### src/rtl/voice_allocator.sv
// voice_allocator: schedules note requests from the song reader onto a pool of
// NUM_VOICES note_player voices. Picks the lowest free voice, presents the note
// and duration one cycle after the request, and tracks per-voice occupancy.
//
// Optional feature macro: VOICE_ALLOC_STEAL_EN
//   defined   -> when every voice is busy, a non-rest note steals the voice at a
//                round-robin steal pointer instead of being dropped.
//   undefined -> when every voice is busy, a non-rest note is dropped and
//                note_dropped pulses for one cycle.
module voice_allocator #(
  parameter int NUM_VOICES = 3,
  parameter int NOTE_W     = 6
) (
  input  logic                  clk,
  input  logic                  reset,
  input  logic                  play,
  input  logic                  flush,
  input  logic                  new_note,
  input  logic [NOTE_W-1:0]     note_in,
  input  logic [NOTE_W-1:0]     duration_in,
  input  logic [NUM_VOICES-1:0] voice_done,
  output logic [NUM_VOICES-1:0] load_voice,
  output logic [NOTE_W-1:0]     note_out,
  output logic [NOTE_W-1:0]     duration_out,
  output logic [NUM_VOICES-1:0] busy,
  output logic [3:0]            active_count,
  output logic                  note_dropped
);

  // Number of set bits in a voice mask; NUM_VOICES <= 8 always fits in 4 bits.
  function automatic logic [3:0] popcount(input logic [NUM_VOICES-1:0] v);
    logic [3:0] cnt;
    cnt = 4'd0;
    for (int i = 0; i < NUM_VOICES; i++) begin
      cnt = cnt + {3'b000, v[i]};
    end
    return cnt;
  endfunction

  // Registered state
  logic                  run_r;          // low until the first edge after reset release
  logic [NUM_VOICES-1:0] busy_r;
  logic [NUM_VOICES-1:0] load_voice_r;
  logic [NOTE_W-1:0]     note_out_r;
  logic [NOTE_W-1:0]     duration_out_r;
  logic [3:0]            active_count_r;
  logic                  note_dropped_r;

  // Next-state / decode signals
  logic                  accept_s;       // request sampled this cycle
  logic                  note_req_s;     // accepted and not a rest
  logic [NUM_VOICES-1:0] busy_rel_s;     // occupancy after this cycle's done pulses
  logic [NUM_VOICES-1:0] free_s;
  logic                  any_free_s;
  logic [NUM_VOICES-1:0] lowest_free_s;  // one-hot lowest-index free voice
  logic [NUM_VOICES-1:0] load_sel_s;
  logic                  drop_s;
  logic [NUM_VOICES-1:0] busy_next_s;

`ifdef VOICE_ALLOC_STEAL_EN
  localparam int PTR_W = (NUM_VOICES > 1) ? $clog2(NUM_VOICES) : 1;
  logic [PTR_W-1:0]      steal_ptr_r;
  logic [NUM_VOICES-1:0] steal_oh_s;
  logic                  steal_adv_s;
`endif

  // Request qualification and release of voices that finished this cycle.
  // voice_done only clears voices that are actually busy, and it is applied
  // before allocation so a voice freed this cycle can take this cycle's note.
  always_comb begin
    accept_s      = run_r & play & new_note & ~flush;
    note_req_s    = accept_s & (note_in != {NOTE_W{1'b0}});
    busy_rel_s    = busy_r & ~(voice_done & busy_r);
    free_s        = ~busy_rel_s;
    any_free_s    = |free_s;
    // Isolate the lowest set bit: x & -x.
    lowest_free_s = free_s & (~free_s + {{(NUM_VOICES-1){1'b0}}, 1'b1});
  end

`ifdef VOICE_ALLOC_STEAL_EN
  // Allocation with stealing: lowest free voice, else the voice at the steal pointer.
  always_comb begin
    steal_oh_s  = {{(NUM_VOICES-1){1'b0}}, 1'b1} << steal_ptr_r;
    drop_s      = 1'b0;
    steal_adv_s = 1'b0;
    if (note_req_s) begin
      if (any_free_s) begin
        load_sel_s = lowest_free_s;
      end else begin
        load_sel_s  = steal_oh_s;
        steal_adv_s = 1'b1;
      end
    end else begin
      load_sel_s = {NUM_VOICES{1'b0}};
    end
  end

  // Round-robin steal pointer; flush returns it to voice 0.
  always_ff @(posedge clk or negedge reset) begin
    if (!reset) begin
      steal_ptr_r <= {PTR_W{1'b0}};
    end else if (flush) begin
      steal_ptr_r <= {PTR_W{1'b0}};
    end else if (steal_adv_s) begin
      if (steal_ptr_r == PTR_W'(NUM_VOICES - 1)) begin
        steal_ptr_r <= {PTR_W{1'b0}};
      end else begin
        steal_ptr_r <= steal_ptr_r + {{(PTR_W-1){1'b0}}, 1'b1};
      end
    end else begin
      steal_ptr_r <= steal_ptr_r;
    end
  end
`else
  // Allocation without stealing: lowest free voice, else drop the note.
  always_comb begin
    if (note_req_s) begin
      if (any_free_s) begin
        load_sel_s = lowest_free_s;
        drop_s     = 1'b0;
      end else begin
        load_sel_s = {NUM_VOICES{1'b0}};
        drop_s     = 1'b1;
      end
    end else begin
      load_sel_s = {NUM_VOICES{1'b0}};
      drop_s     = 1'b0;
    end
  end
`endif

  // Occupancy update: flush empties the pool, otherwise released voices plus the new load.
  always_comb begin
    if (flush) begin
      busy_next_s = {NUM_VOICES{1'b0}};
    end else begin
      busy_next_s = busy_rel_s | load_sel_s;
    end
  end

  // Output and occupancy registers; active_count tracks popcount of busy on the same edge.
  always_ff @(posedge clk or negedge reset) begin
    if (!reset) begin
      run_r          <= 1'b0;
      busy_r         <= {NUM_VOICES{1'b0}};
      load_voice_r   <= {NUM_VOICES{1'b0}};
      note_out_r     <= {NOTE_W{1'b0}};
      duration_out_r <= {NOTE_W{1'b0}};
      active_count_r <= 4'd0;
      note_dropped_r <= 1'b0;
    end else begin
      run_r          <= 1'b1;
      busy_r         <= busy_next_s;
      load_voice_r   <= load_sel_s;
      active_count_r <= popcount(busy_next_s);
      note_dropped_r <= drop_s;
      if (|load_sel_s) begin
        note_out_r     <= note_in;
        duration_out_r <= duration_in;
      end else begin
        note_out_r     <= note_out_r;
        duration_out_r <= duration_out_r;
      end
    end
  end

  assign load_voice   = load_voice_r;
  assign note_out     = note_out_r;
  assign duration_out = duration_out_r;
  assign busy         = busy_r;
  assign active_count = active_count_r;
  assign note_dropped = note_dropped_r;

endmodule

### config.mk
export PLATFORM = asap7
export DESIGN_NAME = voice_allocator
export DESIGN_NICKNAME = d
export VERILOG_FILES = /design/src/rtl/voice_allocator.sv
export SDC_FILE = /design/constraint.sdc
export NUM_CORES = 1
export LEC_CHECK = 0
export BUFFER_PORTS_ARGS = -buffer_cell BUFx2_ASAP7_75t_R
export CAP_MARGIN = 25
export CORE_MARGIN = 1
export CORE_UTILIZATION = 25
export CORNER = TC
export DETAILED_ROUTE_END_ITERATION = 8
export PLACE_DENSITY = 0.54
export SYNTH_ARGS = -nofsm -noshare
export SYNTH_HDL_FRONTEND = slang
export SYNTH_SLANG_ARGS = --single-unit
### constraint.sdc
# times in ps, capacitances in fF
create_clock -name clk -period 260 [get_ports clk]
set_clock_uncertainty 5 [all_clocks]
set_input_delay 26 -clock clk [delete_from_list [all_inputs] [get_ports clk]]
set_output_delay 26 -clock clk [all_outputs]
set_load 0.5 [all_outputs]
Word level (Yosys, flattened, before mapping)
Cells that the tools add are included.
Widths: inputs -> output; s select.
{"block": "totals", "wordCells": 30, "output_inout_bits": 23, "input_bits": 20, "register_bits": 23}
{"block": "op_classes", "bitwise": 12, "addsub": 3, "mux": 5, "reduce_logical": 3}
{"operator": "$and 3x3->3", "count": 3}
{"operator": "$mux 3", "count": 3}
{"operator": "$not 3->3", "count": 3}
{"operator": "$reduce_bool 6->1", "count": 1}
{"operator": "$reduce_or 3->1", "count": 2}
{"operator": "$and 1x1->1", "count": 4}
{"operator": "$add 2x1->3", "count": 1}
{"operator": "$add 3x1->3 const B", "count": 1}
{"operator": "$or 3x3->3", "count": 1}
{"operator": "$add 1x1->2", "count": 1}
{"operator": "$mux 1", "count": 2}
{"operator": "$not 1->1", "count": 1}

Logic depth before layout (Yosys ltp)
Gate-level depths: netlist of the first run.
{"block": "logic_depth", "ltp_word": 13, "ltp_mapped": 8, "depth_no_buf": 6}

Worst setup path after synthesis of the first run
No wires, ideal clock.
{"block": "synth_path", "path_type": "register to register", "start": "register run_r", "end": "register active_count_r[0], in the netlist active_count[0]", "stages_incl_launch_ff": 9, "required_time_ps": 233.3, "arrival_time_ps": 233.2, "slack_ps": 0.1, "path_cell_list": "DFFASRHQNx1 > NOR2x1 > OA211x2 > BUFx6f > BUFx12f > AO21x1 > AND2x2 > FAx1 > INVx1"}
{"block": "synth_via", "elab_chain_cells": 9}
{"element": "start, declared", "line": "41", "text": "logic run_r;"}
{"element": "start signal, assigned", "line": "144", "text": "run_r <= 1'b0;"}
{"element": "start signal, assigned", "line": "152", "text": "run_r <= 1'b1;"}
{"element": "$and 1x1->1 (3 in a row)", "line": "71", "text": "accept_s = run_r & play & new_note & ~flush;"}
{"element": "$and 1x1->1", "line": "72", "text": "note_req_s = accept_s & (note_in != {NOTE_W{1'b0}});"}
{"element": "$mux 3", "line": "117", "text": "if (note_req_s) begin"}
{"element": "$or 3x3->3", "line": "137", "text": "busy_next_s = busy_rel_s | load_sel_s;"}
{"element": "$mux 3", "line": "134", "text": "if (flush) begin"}
{"element": "via busy_next_s[1]", "line": "58", "text": "logic [NUM_VOICES-1:0] busy_next_s;"}
{"element": "$add 1x1->2", "line": "35", "text": "cnt = cnt + {3'b000, v[i]};"}
{"element": "$add 2x1->3", "line": "35"}
{"element": "end signal, assigned", "line": "155", "text": "active_count_r <= popcount(busy_next_s);"}
{"element": "end, declared", "line": "46", "text": "logic [3:0] active_count_r;"}
The timed path passes the listed nets, and every way through them passes these cells.
A chain may end at the register's enable or synchronous reset.

Worst setup path in the final report of the first run
{"block": "layout_path", "start": "register busy_r[0], in the netlist busy[0]", "end": "register active_count_r[0], in the netlist active_count[0]"}
{"block": "layout_via", "elab_cells_between_ends": 14}
{"element": "start, declared", "line": "42", "text": "logic [NUM_VOICES-1:0] busy_r;"}
{"element": "start signal, assigned", "line": "145", "text": "busy_r <= {NUM_VOICES{1'b0}};"}
{"element": "start signal, assigned", "line": "153", "text": "busy_r <= busy_next_s;"}
{"element": "$and 3x3->3", "line": "73", "text": "busy_rel_s = busy_r & ~(voice_done & busy_r);"}
{"element": "$not 3->3", "line": "73"}
{"element": "$and 3x3->3 *", "line": "73"}
{"element": "$not 3->3 *", "line": "74", "text": "free_s = ~busy_rel_s;"}
{"element": "$not 3->3", "line": "77", "text": "lowest_free_s = free_s & (~free_s + {{(NUM_VOICES-1){1'b0}}, 1'b1});"}
{"element": "$add 3x1->3", "line": "77"}
{"element": "$and 3x3->3", "line": "77"}
{"element": "$mux 3 *", "line": "118", "text": "if (any_free_s) begin"}
{"element": "$mux 3 *", "line": "117"}
{"element": "$or 3x3->3 *", "line": "137"}
{"element": "$mux 3 *", "line": "134"}
{"element": "via busy_next_s[2]", "line": "58"}
{"element": "$add 2x1->3 *", "line": "35"}
Mark *: on every way through the listed nets, which the timed path passes. The rest lies on a longest branch.

==> results by stage, run 1 <==
Status:
- The flow ran to the end, and the final reports show no timing, DRC or antenna violations.

Clock tree:
- The largest buffer count on any clock path is 2.
- The number of gates resized after CTS was 0.
- CTS built an H-tree with a depth of 1.
- The number of buffers added for setup after CTS is 0.
- The hold buffer count at cts is 17.
- In this run, CTS created clock tree buffers numbering 3.
- The clock latency on the worst-skew pair is slightly below 50 ps.
- The CTS tree is built.
- Clock tree synthesis selected as its root buffer the cell BUFx2_ASAP7_75t_R.
- The number of clock sinks seen by CTS is 22.
- The clock transition at the registers of the reported paths is 39 ps.

Worst setup path:
- The slowest stage of the critical path belongs to the cell DFFASRHQNx1_ASAP7_75t_R.
- The minimum setup slack among reg-to-reg paths is between 10 and 15 ps.
- In this design, the stage delay of the slowest critical-path cell is ~74 ps.
- Counting buffers and inverters, the worst setup path is 5 cells deep.
- The critical path buffer and inverter count is 1.
- The nature of the critical path startpoint is a register.
- The critical path class is register to register.
- The worst reg-to-reg path cell count is 5.
- The data required time of the critical path is about 290 ps.
- The kind of capture point of the worst setup path is a register.
- The largest delay contributor family on the critical path is flip-flops.
- The data arrival at the endpoint of the critical path is between 200 and 300 ps.
- In this run the worst path has a maximum fanout of 5.
- Walking the worst path, the cells encountered are NOR2x1, AND3x1, OA21x2, FAx1, INVx1.

Yosys:
- Counting flops and latches in the post-synthesis netlist gives 22.
- The post-synthesis cell type count is 20.
- The synthesized-area fraction occupied by adder cells is 1.38%.
- Summing every instance area after synthesis gives roughly 15 um^2.
- The most instantiated flip-flop cell in the synthesis netlist is DFFASRHQNx1_ASAP7_75t_R.
- After synthesis, the most frequently instantiated cells are INVx1_ASAP7_75t_R (24), DFFASRHQNx1_ASAP7_75t_R (22), AND3x1_ASAP7_75t_R (9).
- Of the total synthesized cell area, the portion taken by AND, OR, NAND and NOR gates is 13.7%.
- The parity-gate share of the synthesized area counting xor and xnor cells is 0%.
- After synthesis, the cell types taking the most area are DFFASRHQNx1_ASAP7_75t_R (57%), INVx1_ASAP7_75t_R (7.1%), AND3x1_ASAP7_75t_R (5.3%).
- Synthesis handed over a netlist of slightly below 100 instances.
- For this run, the number of Yosys warnings is 1.
- The cell type with the highest aggregate area in the netlist is DFFASRHQNx1_ASAP7_75t_R.
- The proportion of synthesized flip-flops having asynchronous set or reset is 100%.
- The top cell type by area accounts for between 50% and 60% of the synthesized area.
- The synthesized netlist devotes between 15 and 20% of its cell area to compound gates.
- In the post-synthesis netlist, the cell with the most instances is INVx1_ASAP7_75t_R.
- By area, the combinational part of the netlist is dominated by compound AO/OA/AOI/OAI gates.
- The sequential share of the synthesized area is a little under three fifths.
- The post-synthesis average cell area is ~0.15 um^2.

Timing:
- The total setup violations reported at the end of the flow is 0.
- Headroom to the max-slew limit came out at between 70 and 80%.
- The number of slew-limit violations in the final report is 0.
- Subtracting the final worst setup slack from the clock period gives approximately 250 ps.
- For this run, the top clock speed supported by timing is between 4 and 5 GHz.
- The number of failing hold endpoints at the final stage is 0.
- The transition time at the pin with the least slew margin is ~96 ps.
- The total negative setup slack is 0 ps.
- Setup repair after global routing left no endpoint under its margin.
- The worst path uses between 90% and 100% of the clock period.

Power:
- Of the total power, the clock network draws 23.6%.
- For this design the ratio of total power to cell area is 8960 mW/mm^2.
- The combinational share of power is 28.8%.
- Net switching is between 30 and 40% of the power.
- The switching power is ~58 uW.
- The peak supply drop is 1.65 mV.
- For this design the static power due to leakage is between 0.01 and 0.015 uW.
- The sequential power share is 47.6%.
- Cell internal power was estimated by the tool at approximately 130 uW.
- The post-route total power is 190 uW.

Layout:
- The design area is 21.2 um^2.
- Relative to the synthesized area, the layout overhead comes to 43.9%.
- The post-route netlist has a little under half of its cells at a drive strength greater than 1.
- The final net count is 200.
- The count of placed standard cells in the final layout, fillers left out is around 230.
- The antenna diode count is 0.
- The number of fill cells in the layout is between 200 and 300.

Detailed routing:
- In this run the remaining antenna-violating nets after routing total 0.
- For this run, the detailed router's first-pass iteration total came to 2.
- After detailed routing, the average wire length per cell comes to between 1 and 1.5 um.
- The routed layout has approximately 1100 vias.
- The M2 wire length is 115 um.
- In the detailed route, the total length drawn on M3 is ~140 um.
- After detailed routing, the number of remaining DRC violations is 0.
- The via density per instance is 4.68.
- The routed length on M4 is around 26 um.
- The routed wire length is roughly 300 um.
- The number of violations reported at the end of detailed-routing iteration 0 is 35.

Floorplan:
- The floorplan step defined a die boundary enclosing between 90 and 100 um^2.
- The region available for standard cell placement spans 57.6 um^2.
- The height of the die is 9.68 um.
- The initial cell density of the core is between 20 and 30%.
- From left edge to right edge, the die measures 9.68 um.
- The total I/O pin count is between 40 and 50.
- The standard-cell row count is 28.

GRT:
- The via count of the first global-routing pass is about 1100.
- For this run, the total global-route usage over all layers was measured as around 4.3%.
- The global-route wire length before repair is around 500 um.
- Summed over all layers, the global routing overflow is 0.
- Entering global routing, the biggest net connects 23 pins.

Placement:
- At the end of routability-driven placement, the weighted congestion stood at between 0.4 and 0.5.
- Summed over all nets, the half-perimeter wirelength after detailed placement is around 230 um.
- The placed instance count is 213.
- The placed instances occupy a cell area of 19.7 um^2.
- Buffers placed on the I/O ports in this run total 40.

Worst hold path:
- The worst hold path was traced through 3 stages.
- The type of the worst min-delay path is input pin to register.

Run:
- The number of maximum-capacitance violations is 0.
==> area by class of cell <==
cell class / instances / area (um^2) / area share, %
multi-input combinational: 44 / 4.49 / 21.2
inverter: 24 / 1.05 / 4.95
timing repair buffer: 59 / 4.33 / 20.4
sequential: 22 / 8.34 / 39.3
tie: 25 / 1.09 / 5.15
clock buffer: 3 / 0.219 / 1.03
clock inverter: 1 / 0.0729 / 0.343
tap: 56 / 1.63 / 7.69
==> logic make-up after synthesis <==
| kind of cell | after synthesis |
|---|---|
| flops | 22 |
| buf+inv | 30 |
| simple gates | 20 |
| compound gates | 23 |
| other cells | 2 |
| fa+ha+maj | 1 |
==> path summary, 6_finish.rpt <==
check / endpoint / start
worst max-delay path: active_count[0] / busy[0]
worst min-delay path: note_out[0] / note_in[0]
worst max register to register: active_count[0] / busy[0]
worst min register to register: note_out[3] / note_out[3]
max in group asynchronous: duration_out[1] / reset
min in group asynchronous: active_count[1] / reset
==> layout by cell type, fill, tap and decap left out, drive strengths merged <==
| master | netlist | layout |
|---|---|---|
| AND2 | 3 | 3 |
| AND3 | 9 | 9 |
| AO21 | 14 | 14 |
| BUF | 6 | 62 |
| DFFASRHQN | 22 | 22 |
| FA | 1 | 1 |
| INV | 24 | 25 |
| NAND2 | 1 | 1 |
| NAND3 | 1 | 1 |
| NOR2 | 4 | 4 |
| OA21 | 7 | 7 |
| OA211 | 2 | 2 |
| OR2 | 1 | 1 |
| OR4 | 1 | 1 |
| TIEHI | 1 | 23 |
| TIELO | 1 | 2 |
==> sequential cells by signal (all words and copies together) (netlist names) <==
signal,cells
run_r,1
note_dropped,1
active_count,2
load_voice,3
duration_out,6
note_out,6
busy,3
==> power by group through the flow <==
stage / clock [uW] / sequential [uW] / combinational [uW]
2_1_floorplan: 0 / 92.8 / 29.5
4_1_cts: 46.9 / 90.5 / 55.5
5_1_grt: 49.1 / 91.0 / 58.6
3_5_place_dp: 0 / 93.2 / 51.1
6_report: 44.9 / 90.5 / 54.8
3_3_place_gp: 0 / 93.0 / 51.3
==> per-layer routing <==
metal / global-route usage [%] / vias up / share of wire (%)
M1: - / 430 / -
M2: 8.76 / 584 / 39
M3: 8.41 / 60 / 46
M4: 1.62 / 20 / 8.7
M5: 2.35 / 0 / 6.7
M6: 0 / 0 / 0
M7: 0 / - / 0
==> tightest hold or removal path, stage by stage <==
cell and delay [ps]:
BUFx2_ASAP7_75t_R 16, AND3x1_ASAP7_75t_R 15, AO21x2_ASAP7_75t_R 20
==> per-stage QoR <==
stage          util (%)  hold slack (ps)  worst slack, ps
3_5_place_dp       34.2             39.4             4.42
2_1_floorplan         -           -0.163           0.0663
4_1_cts            36.9            0.752             13.2
3_3_place_gp       34.2             39.5             8.94
5_1_grt            36.9            0.533             3.20
6_report           36.9             1.96             14.9
Note: power is estimated with default switching activity, not from simulation.
==> inputs of run 2 (changes only) <==
--- a/config.mk
+++ b/config.mk
@@ -11,6 +11,7 @@
 export CORE_UTILIZATION = 25
 export CORNER = TC
 export DETAILED_ROUTE_END_ITERATION = 8
+export GPL_TIMING_DRIVEN = 0
 export PLACE_DENSITY = 0.54
 export SYNTH_ARGS = -nofsm -noshare
 export SYNTH_HDL_FRONTEND = slang
==> results by stage, run 2 (synthesized netlist as in run 1, its figures left out) <==
Layout:
- Cells fill a little under two fifths of the core in the end.
- The final net count is approximately 200.
- The layout-stage area growth over the synthesis result is 48.9%.
- 0 antenna diodes ended up in the layout.
- Cells with a size suffix above 1 make up between 40% and 50% of the layout.
- The library cell used most frequently in the layout, excluding fill and tap cells, is BUFx2_ASAP7_75t_R.
- Fill cells in the final layout number 330.
- The design area is between 20 and 25 um^2.
- In the layout the commonest cells are BUFx2_ASAP7_75t_R (62), INVx1_ASAP7_75t_R (24), TIEHIx1_ASAP7_75t_R (23).

Detailed routing:
- The number of violations reported at the end of detailed-routing iteration 0 is 6.
- The routed design has around 300 um of wire.
- The mean routed wirelength per cell is around 1.3 um.
- The number of remaining DRC errors is 0.
- The number of detailed-route iterations in the first pass is 2.
- The routed layout has 1110 vias.
- Once detail routing completed, the nets flagged for antenna violations numbered 0.
- Using the TritonRoute via totals, the vias-per-cell ratio works out to approximately 4.6.

Timing:
- The number of slew-limit violations in the final report is 0.
- The share of the clock period used by the worst path after layout is 100%.
- The final hold slack is about 2.4 ps.
- Derived from the worst setup path, the maximum achievable clock frequency is between 3 and 4 GHz.
- The total negative setup slack is -0.375 ps.
- Setup violations remaining at the end of the flow were counted as 1.
- Once routing completed, OpenROAD measured the worst setup slack at -0.375 ps.
- For the pin with the worst max-slew slack, the measured transition is 94.2 ps.
- The minimum period implied by the final worst setup slack is approximately 260 ps.
- The number of failing hold endpoints at the final stage is 0.
- Setup repair after global routing could not meet its margin everywhere.
- Headroom to the max-slew limit came out at a little over 70%.

GRT:
- The global-route wire length before repair is between 500 and 600 um.
- Entering global routing, the biggest net connects 23 pins.
- For this run the aggregate overflow at the end of global routing stands at 0.
- Global routing consumed, over all layers together, approximately 4.4% of the routing resources.
- The via count of the first global-routing pass is between 1000 and 1500.

Worst setup path:
- The worst setup path is launched from a register.
- The critical path starts at run_r.
- The critical path runs through a total of 7 cells.
- The endpoint of the worst register-to-register path is active_count[0].
- The worst stage delay on the critical path is 63 ps.
- The worst setup path is captured at a register.
- The worst setup path is of the register to register kind.
- The capture point of the critical path is active_count[0].
- The worst register-to-register path begins at run_r.
- The worst-path maximum fanout is 4.
- The largest delay contributor family on the critical path is compound AO/OA/AOI/OAI gates.
- The worst reg-to-reg path cell count is 7.
- The data arrival at the endpoint of the critical path is 290 ps.
- At the worst endpoint, the required time is ~290 ps.
- Traced cell by cell, the critical path runs through NOR2x1, OA211x2, BUFx12f, AO21x1, AND2x2, FAx1, INVx1.
- The minimum setup slack among reg-to-reg paths is -0.4 ps.
- The slowest cell on the critical path is DFFASRHQNx1_ASAP7_75t_R.
- The critical path contains buffers and inverters numbering 2 combined.

Power:
- Dividing total power by cell area gives a power density of just over 9000 mW/mm^2.
- For this design the static power due to leakage is 0.0158 uW.
- VDD sags by at most approximately 2 mV.

Clock tree:
- The largest buffer count on any clock path is 2.
- The post-cts repair resize count is 0.
- The number of clock sinks seen by CTS is 22.
- The clock root buffer is BUFx2_ASAP7_75t_R.
- CTS built an H-tree with a depth of 1.
- Clock-pin slew was measured on the worst setup and hold paths at 37 ps.
- The number of clock buffers added by TritonCTS is 3.
- For the worst-skew pair, the clock arrives at the later sink with an insertion delay of 47 ps.
- The CTS tree is built.

Status:
- The final reports fail on setup timing.
- The run finished, with violations left.

Floorplan:
- The die covers ~94 um^2.
- The die is between 9 and 10 um tall.
- The initial utilization of the core area, before any placement, comes to roughly 26%.
- 43 I/O pins were placed.
- The core region is about 58 um^2.
- The horizontal extent of the die is between 9 and 10 um.
- The floorplan has 28 rows.

Placement:
- The number of buffer cells added on primary ports is 40.
- At the end of routability-driven placement, the weighted congestion stood at between 0.4 and 0.5.
- The half-perimeter wire length after placement is 231 um.
- The instance area after placement is between 20 and 25 um^2.
- The setup slack at placement is -24.6 ps.

Worst hold path:
- The type of the worst min-delay path is input pin to register.

Run:
- The number of maximum-capacitance violations is 0.
## run 2: changes by cell type in the layout (fill, tap and decap cells not counted), sizes merged
cell,before,now
BUF,62,68
INV,25,24
## run 2: repair_timing
action                                  4_1_cts  5_1_grt
endpoints found under the hold margin        37        0
endpoints found under the setup margin        1        1
hold buffers                                 17        0
gates cloned                                  0        0
setup buffers                                 1        1
pin swaps                                     1        3
## run 2: worst min-delay path by stage
| stage | from | endpoint | cells after the start |
|---|---|---|---|
| 4_1_cts | note_in[0] | note_out[0] | 3 |
| 3_3_place_gp | reset | active_count[1] | 1 |
| 2_1_floorplan | reset | active_count[0] | 0 |
| 3_5_place_dp | reset | active_count[1] | 1 |
| 6_report | note_in[0] | note_out[0] | 3 |
| 5_1_grt | note_in[0] | note_out[0] | 3 |
## run 2: worst reg2reg max path, stage by stage, from the launching register on
cell and delay [ps]:
DFFASRHQNx1_ASAP7_75t_R 63, NOR2x1_ASAP7_75t_R 14, OA211x2_ASAP7_75t_R 46, BUFx12f_ASAP7_75t_R 23, AO21x1_ASAP7_75t_R 19, AND2x2_ASAP7_75t_R 23, FAx1_ASAP7_75t_R 41, INVx1_ASAP7_75t_R 13
## run 2: stage by stage
stage | total power [uW] | cells
2_1_floorplan | 122 | 121
3_3_place_gp | 145 | 217
3_5_place_dp | 146 | 217
4_1_cts | 204 | 239
5_1_grt | 209 | 239
6_report | 201 | 239
## run 2: area by class of cell
cell class,count,area [um^2],share of cell area [%]
well taps,56,1.63,7.43
tie cells,25,1.09,4.98
clock buffers,4,0.394,1.79
plain buffers,5,0.642,2.92
flip-flops and latches,22,8.34,38.0
repair buffers,59,4.33,19.7
inverters,24,1.05,4.78
multi-input cells,44,4.49,20.4
## run 2: power by group
part,leakage (uW),internal [uW],switching [uW],total [uW]
sequential,0.00354,87.0,3.46,90.5
combinational,0.0118,33.0,23.3,56.2
clock,0.000443,24.8,29.5,54.4
## run 2: per-layer routing
metal	global-route usage (%)	up-vias	wire length, um
M7	0	-	0
M2	8.81	582	115
M6	0	0	0
M5	2.54	0	21
M1	-	440	-
M4	1.80	23	30
M3	8.30	65	134
==> inputs of run 3 (changes only) <==
--- a/config.mk
+++ b/config.mk
@@ -10,6 +10,8 @@
 export CORE_MARGIN = 1
 export CORE_UTILIZATION = 25
 export CORNER = TC
+export CTS_BUF_LIST = BUFx8_ASAP7_75t_R
+export CTS_CLUSTER_SIZE = 14
 export DETAILED_ROUTE_END_ITERATION = 8
 export GPL_TIMING_DRIVEN = 0
 export PLACE_DENSITY = 0.54
==> constraint.sdc (replaced) <==
# times in ps, capacitances in fF
create_clock -name clk -period 260 [get_ports clk]
set_clock_uncertainty 5 [all_clocks]
set_input_delay 78 -clock clk [delete_from_list [all_inputs] [get_ports clk]]
set_output_delay 78 -clock clk [all_outputs]
set_load 0.5 [all_outputs]
==> results by stage, run 3 (synthesized netlist as in run 1, its figures left out) <==
Floorplan:
- Once the floorplan was initialized, standard cells occupied between 20% and 30% of the core.
- The height of the die is slightly below 10 um.
- The core area is roughly 58 um^2.
- The total I/O pin count is 43.
- The standard-cell row count is 28.
- The die covers between 90 and 100 um^2.
- The die is between 9 and 10 um wide.

Placement:
- The HPWL after detailed placement is around 230 um.
- OpenSTA, run right after detailed placement, puts the worst setup slack at -72.3 ps.
- At the end of routability-driven placement, the weighted congestion stood at between 0.4 and 0.5.
- The number of buffer cells added on primary ports is 40.

Timing:
- Timing would allow up to 3.80 GHz.
- Setup repair after global routing could not meet its margin everywhere.
- The transition time at the pin with the least slew margin is about 96 ps.
- In the post-route analysis, the smallest setup slack over all paths is -2.93 ps.
- The final critical path takes up 101% of the cycle.
- Subtracting the final worst setup slack from the clock period gives 263 ps.
- The max-slew headroom at the worst pin is around 70%.
- Setup violations remaining at the end of the flow were counted as 1.
- The number of failing hold endpoints at the final stage is 0.
- The number of slew-limit violations in the final report is 0.

Worst setup path:
- The timing startpoint of the critical path is note_in[2].
- Data arrives at the worst endpoint at 285 ps.
- The critical path ends at active_count[0].
- The minimum setup slack among reg-to-reg paths is between 6 and 7 ps.
- Measured in cells, the most critical reg-to-reg path has a length of 7.
- In this run the worst path has a maximum fanout of 3.
- The worst setup path is launched from an input pin.
- The critical path class is input pin to register.
- The data required time of the critical path is 282 ps.
- The kind of capture point of the worst setup path is a register.
- The endpoint of the worst register-to-register path is active_count[0].
- The startpoint of the lowest-slack register-to-register path is run_r.

Detailed routing:
- Wires add up to 297 um.
- The first routing iteration left 11 violations.
- The M2 wire length is between 100 and 150 um.
- After detailed routing, the M3 layer carries 127 um of wire.
- After detailed routing, the M4 layer carries approximately 30 um of wire.
- The mean routed wirelength per cell is between 1 and 1.5 um.
- The first detailed-routing pass took 2 iterations.
- The detailed-route via count is 1037.
- The count of antenna-violating nets left after detailed routing is 0.
- In the routed design, unresolved DRC markers number 0.
- The via density per instance is about 4.7.

Layout:
- Leaving out fill and tap cells, the most frequent cells in the layout are BUFx2_ASAP7_75t_R (39), INVx1_ASAP7_75t_R (24), TIEHIx1_ASAP7_75t_R (23).
- Cells with a size suffix above 1 make up around 43% of the layout.
- The layout-stage area growth over the synthesis result is 45.7%.
- 0 antenna diodes ended up in the layout.
- After filler insertion, the fill cell instance count of the layout stands at 313.
- The library cell used most frequently in the layout, excluding fill and tap cells, is BUFx2_ASAP7_75t_R.
- The final design utilization is 37.3%.
- For this run, the post-layout net count is around 190.

Clock tree:
- The clock transition at the registers of the reported paths is between 15 and 20 ps.
- The largest buffer count on any clock path is 2.
- The number of clock sinks seen by CTS is 22.
- The H-tree depth is 1.
- The clock reaches the later pin of the worst-skew pair after about 45 ps.
- TritonCTS built the clock tree.
- Clock tree synthesis selected as its root buffer the cell BUFx8_ASAP7_75t_R.
- The TritonCTS buffer count is 3.
- Buffers inserted to repair hold after CTS numbered 0.

Run:
- The number of maximum-capacitance violations is 0.

GRT:
- The global-route wire length before repair is between 400 and 500 um.
- The via count of the first global-routing pass is between 1000 and 1500.
- Global routing consumed, over all layers together, under 10% of the routing resources.
- After global routing the overflow that remains totals 0.
- The pin count of the biggest net entering global routing is 23.

Power:
- IR analysis of the VDD net gives a maximum drop of between 2 and 3 mV.
- Power spread over the standard cell area amounts to between 10000 and 15000 mW/mm^2.
- For this design the static power due to leakage is approximately 0.016 uW.

Status:
- The flow ran to the end, but the final reports show violations.
- The checks that failed: setup timing.

Worst hold path:
- The min-delay analysis places its worst path in the category input pin to asynchronous set/reset pin.
run 3: critical path, stage by stage:
cell	delay, ps
BUFx12f_ASAP7_75t_R	13
OR4x1_ASAP7_75t_R	36
OA211x2_ASAP7_75t_R	41
BUFx12f_ASAP7_75t_R	22
AO21x1_ASAP7_75t_R	19
AND2x2_ASAP7_75t_R	23
FAx1_ASAP7_75t_R	39
INVx1_ASAP7_75t_R	13
run 3: how the worst min path moves through the flow:
| stage | start | depth (start not counted) | end | slack, ps |
|---|---|---|---|---|
| 4_1_cts | reset | 1 | active_count[1] | 41 |
| 3_5_place_dp | note_out[3] | 2 | note_out[3] | 66 |
| 3_3_place_gp | note_out[2] | 2 | note_out[2] | 65 |
| 5_1_grt | reset | 1 | active_count[1] | 42 |
| 6_report | reset | 1 | active_count[0] | 40 |
| 2_1_floorplan | reset | 0 | active_count[0] | 52 |
run 3: area by class of cell:
| class | count | area (um^2) | area share, % |
|---|---|---|---|
| buffer | 5 | 0.642 | 2.99 |
| inverter | 24 | 1.05 | 4.88 |
| clock buffer | 4 | 0.700 | 3.26 |
| timing repair buffer | 42 | 3.54 | 16.5 |
| tie | 25 | 1.09 | 5.09 |
| tap | 56 | 1.63 | 7.60 |
| sequential | 22 | 8.34 | 38.8 |
| multi-input combinational | 44 | 4.49 | 20.9 |
run 3: where the power goes:
group | switching, uW | internal (uW)
combinational | 22.2 | 31.7
clock | 31.6 | 52.2
sequential | 3.53 | 87.9
run 3: through the flow:
stage               area, um^2  TNS, ps  power (uW)  cells  hold slack [ps]
floorplan                 15.8    -56.9         122    121             51.8
global placement          20.3     -276         145    217             65.3
detailed placement        20.3     -274         146    217             66.4
CTS                       21.5    -12.1         231    223             41.3
global route              21.5    -10.6         238    222             41.7
finish                    21.5    -2.93         229    222             39.6
run 3: what timing repair did:
action	in CTS	in global routing
setup buffers	2	0
endpoints found under the setup margin	1	1
cloned	0	0
pin swaps	3	3
resized for setup	9	2
run 3: metal layers:
metal | global-route usage, % | up-vias | share of wire (%)
M2 | 8.36 | 547 | 38
M3 | 7.43 | 58 | 43
M1 | - | 406 | -
M5 | 3.10 | 0 | 8.4
M6 | 0 | 0 | 0
M4 | 2.12 | 26 | 10
M7 | 0 | - | 0
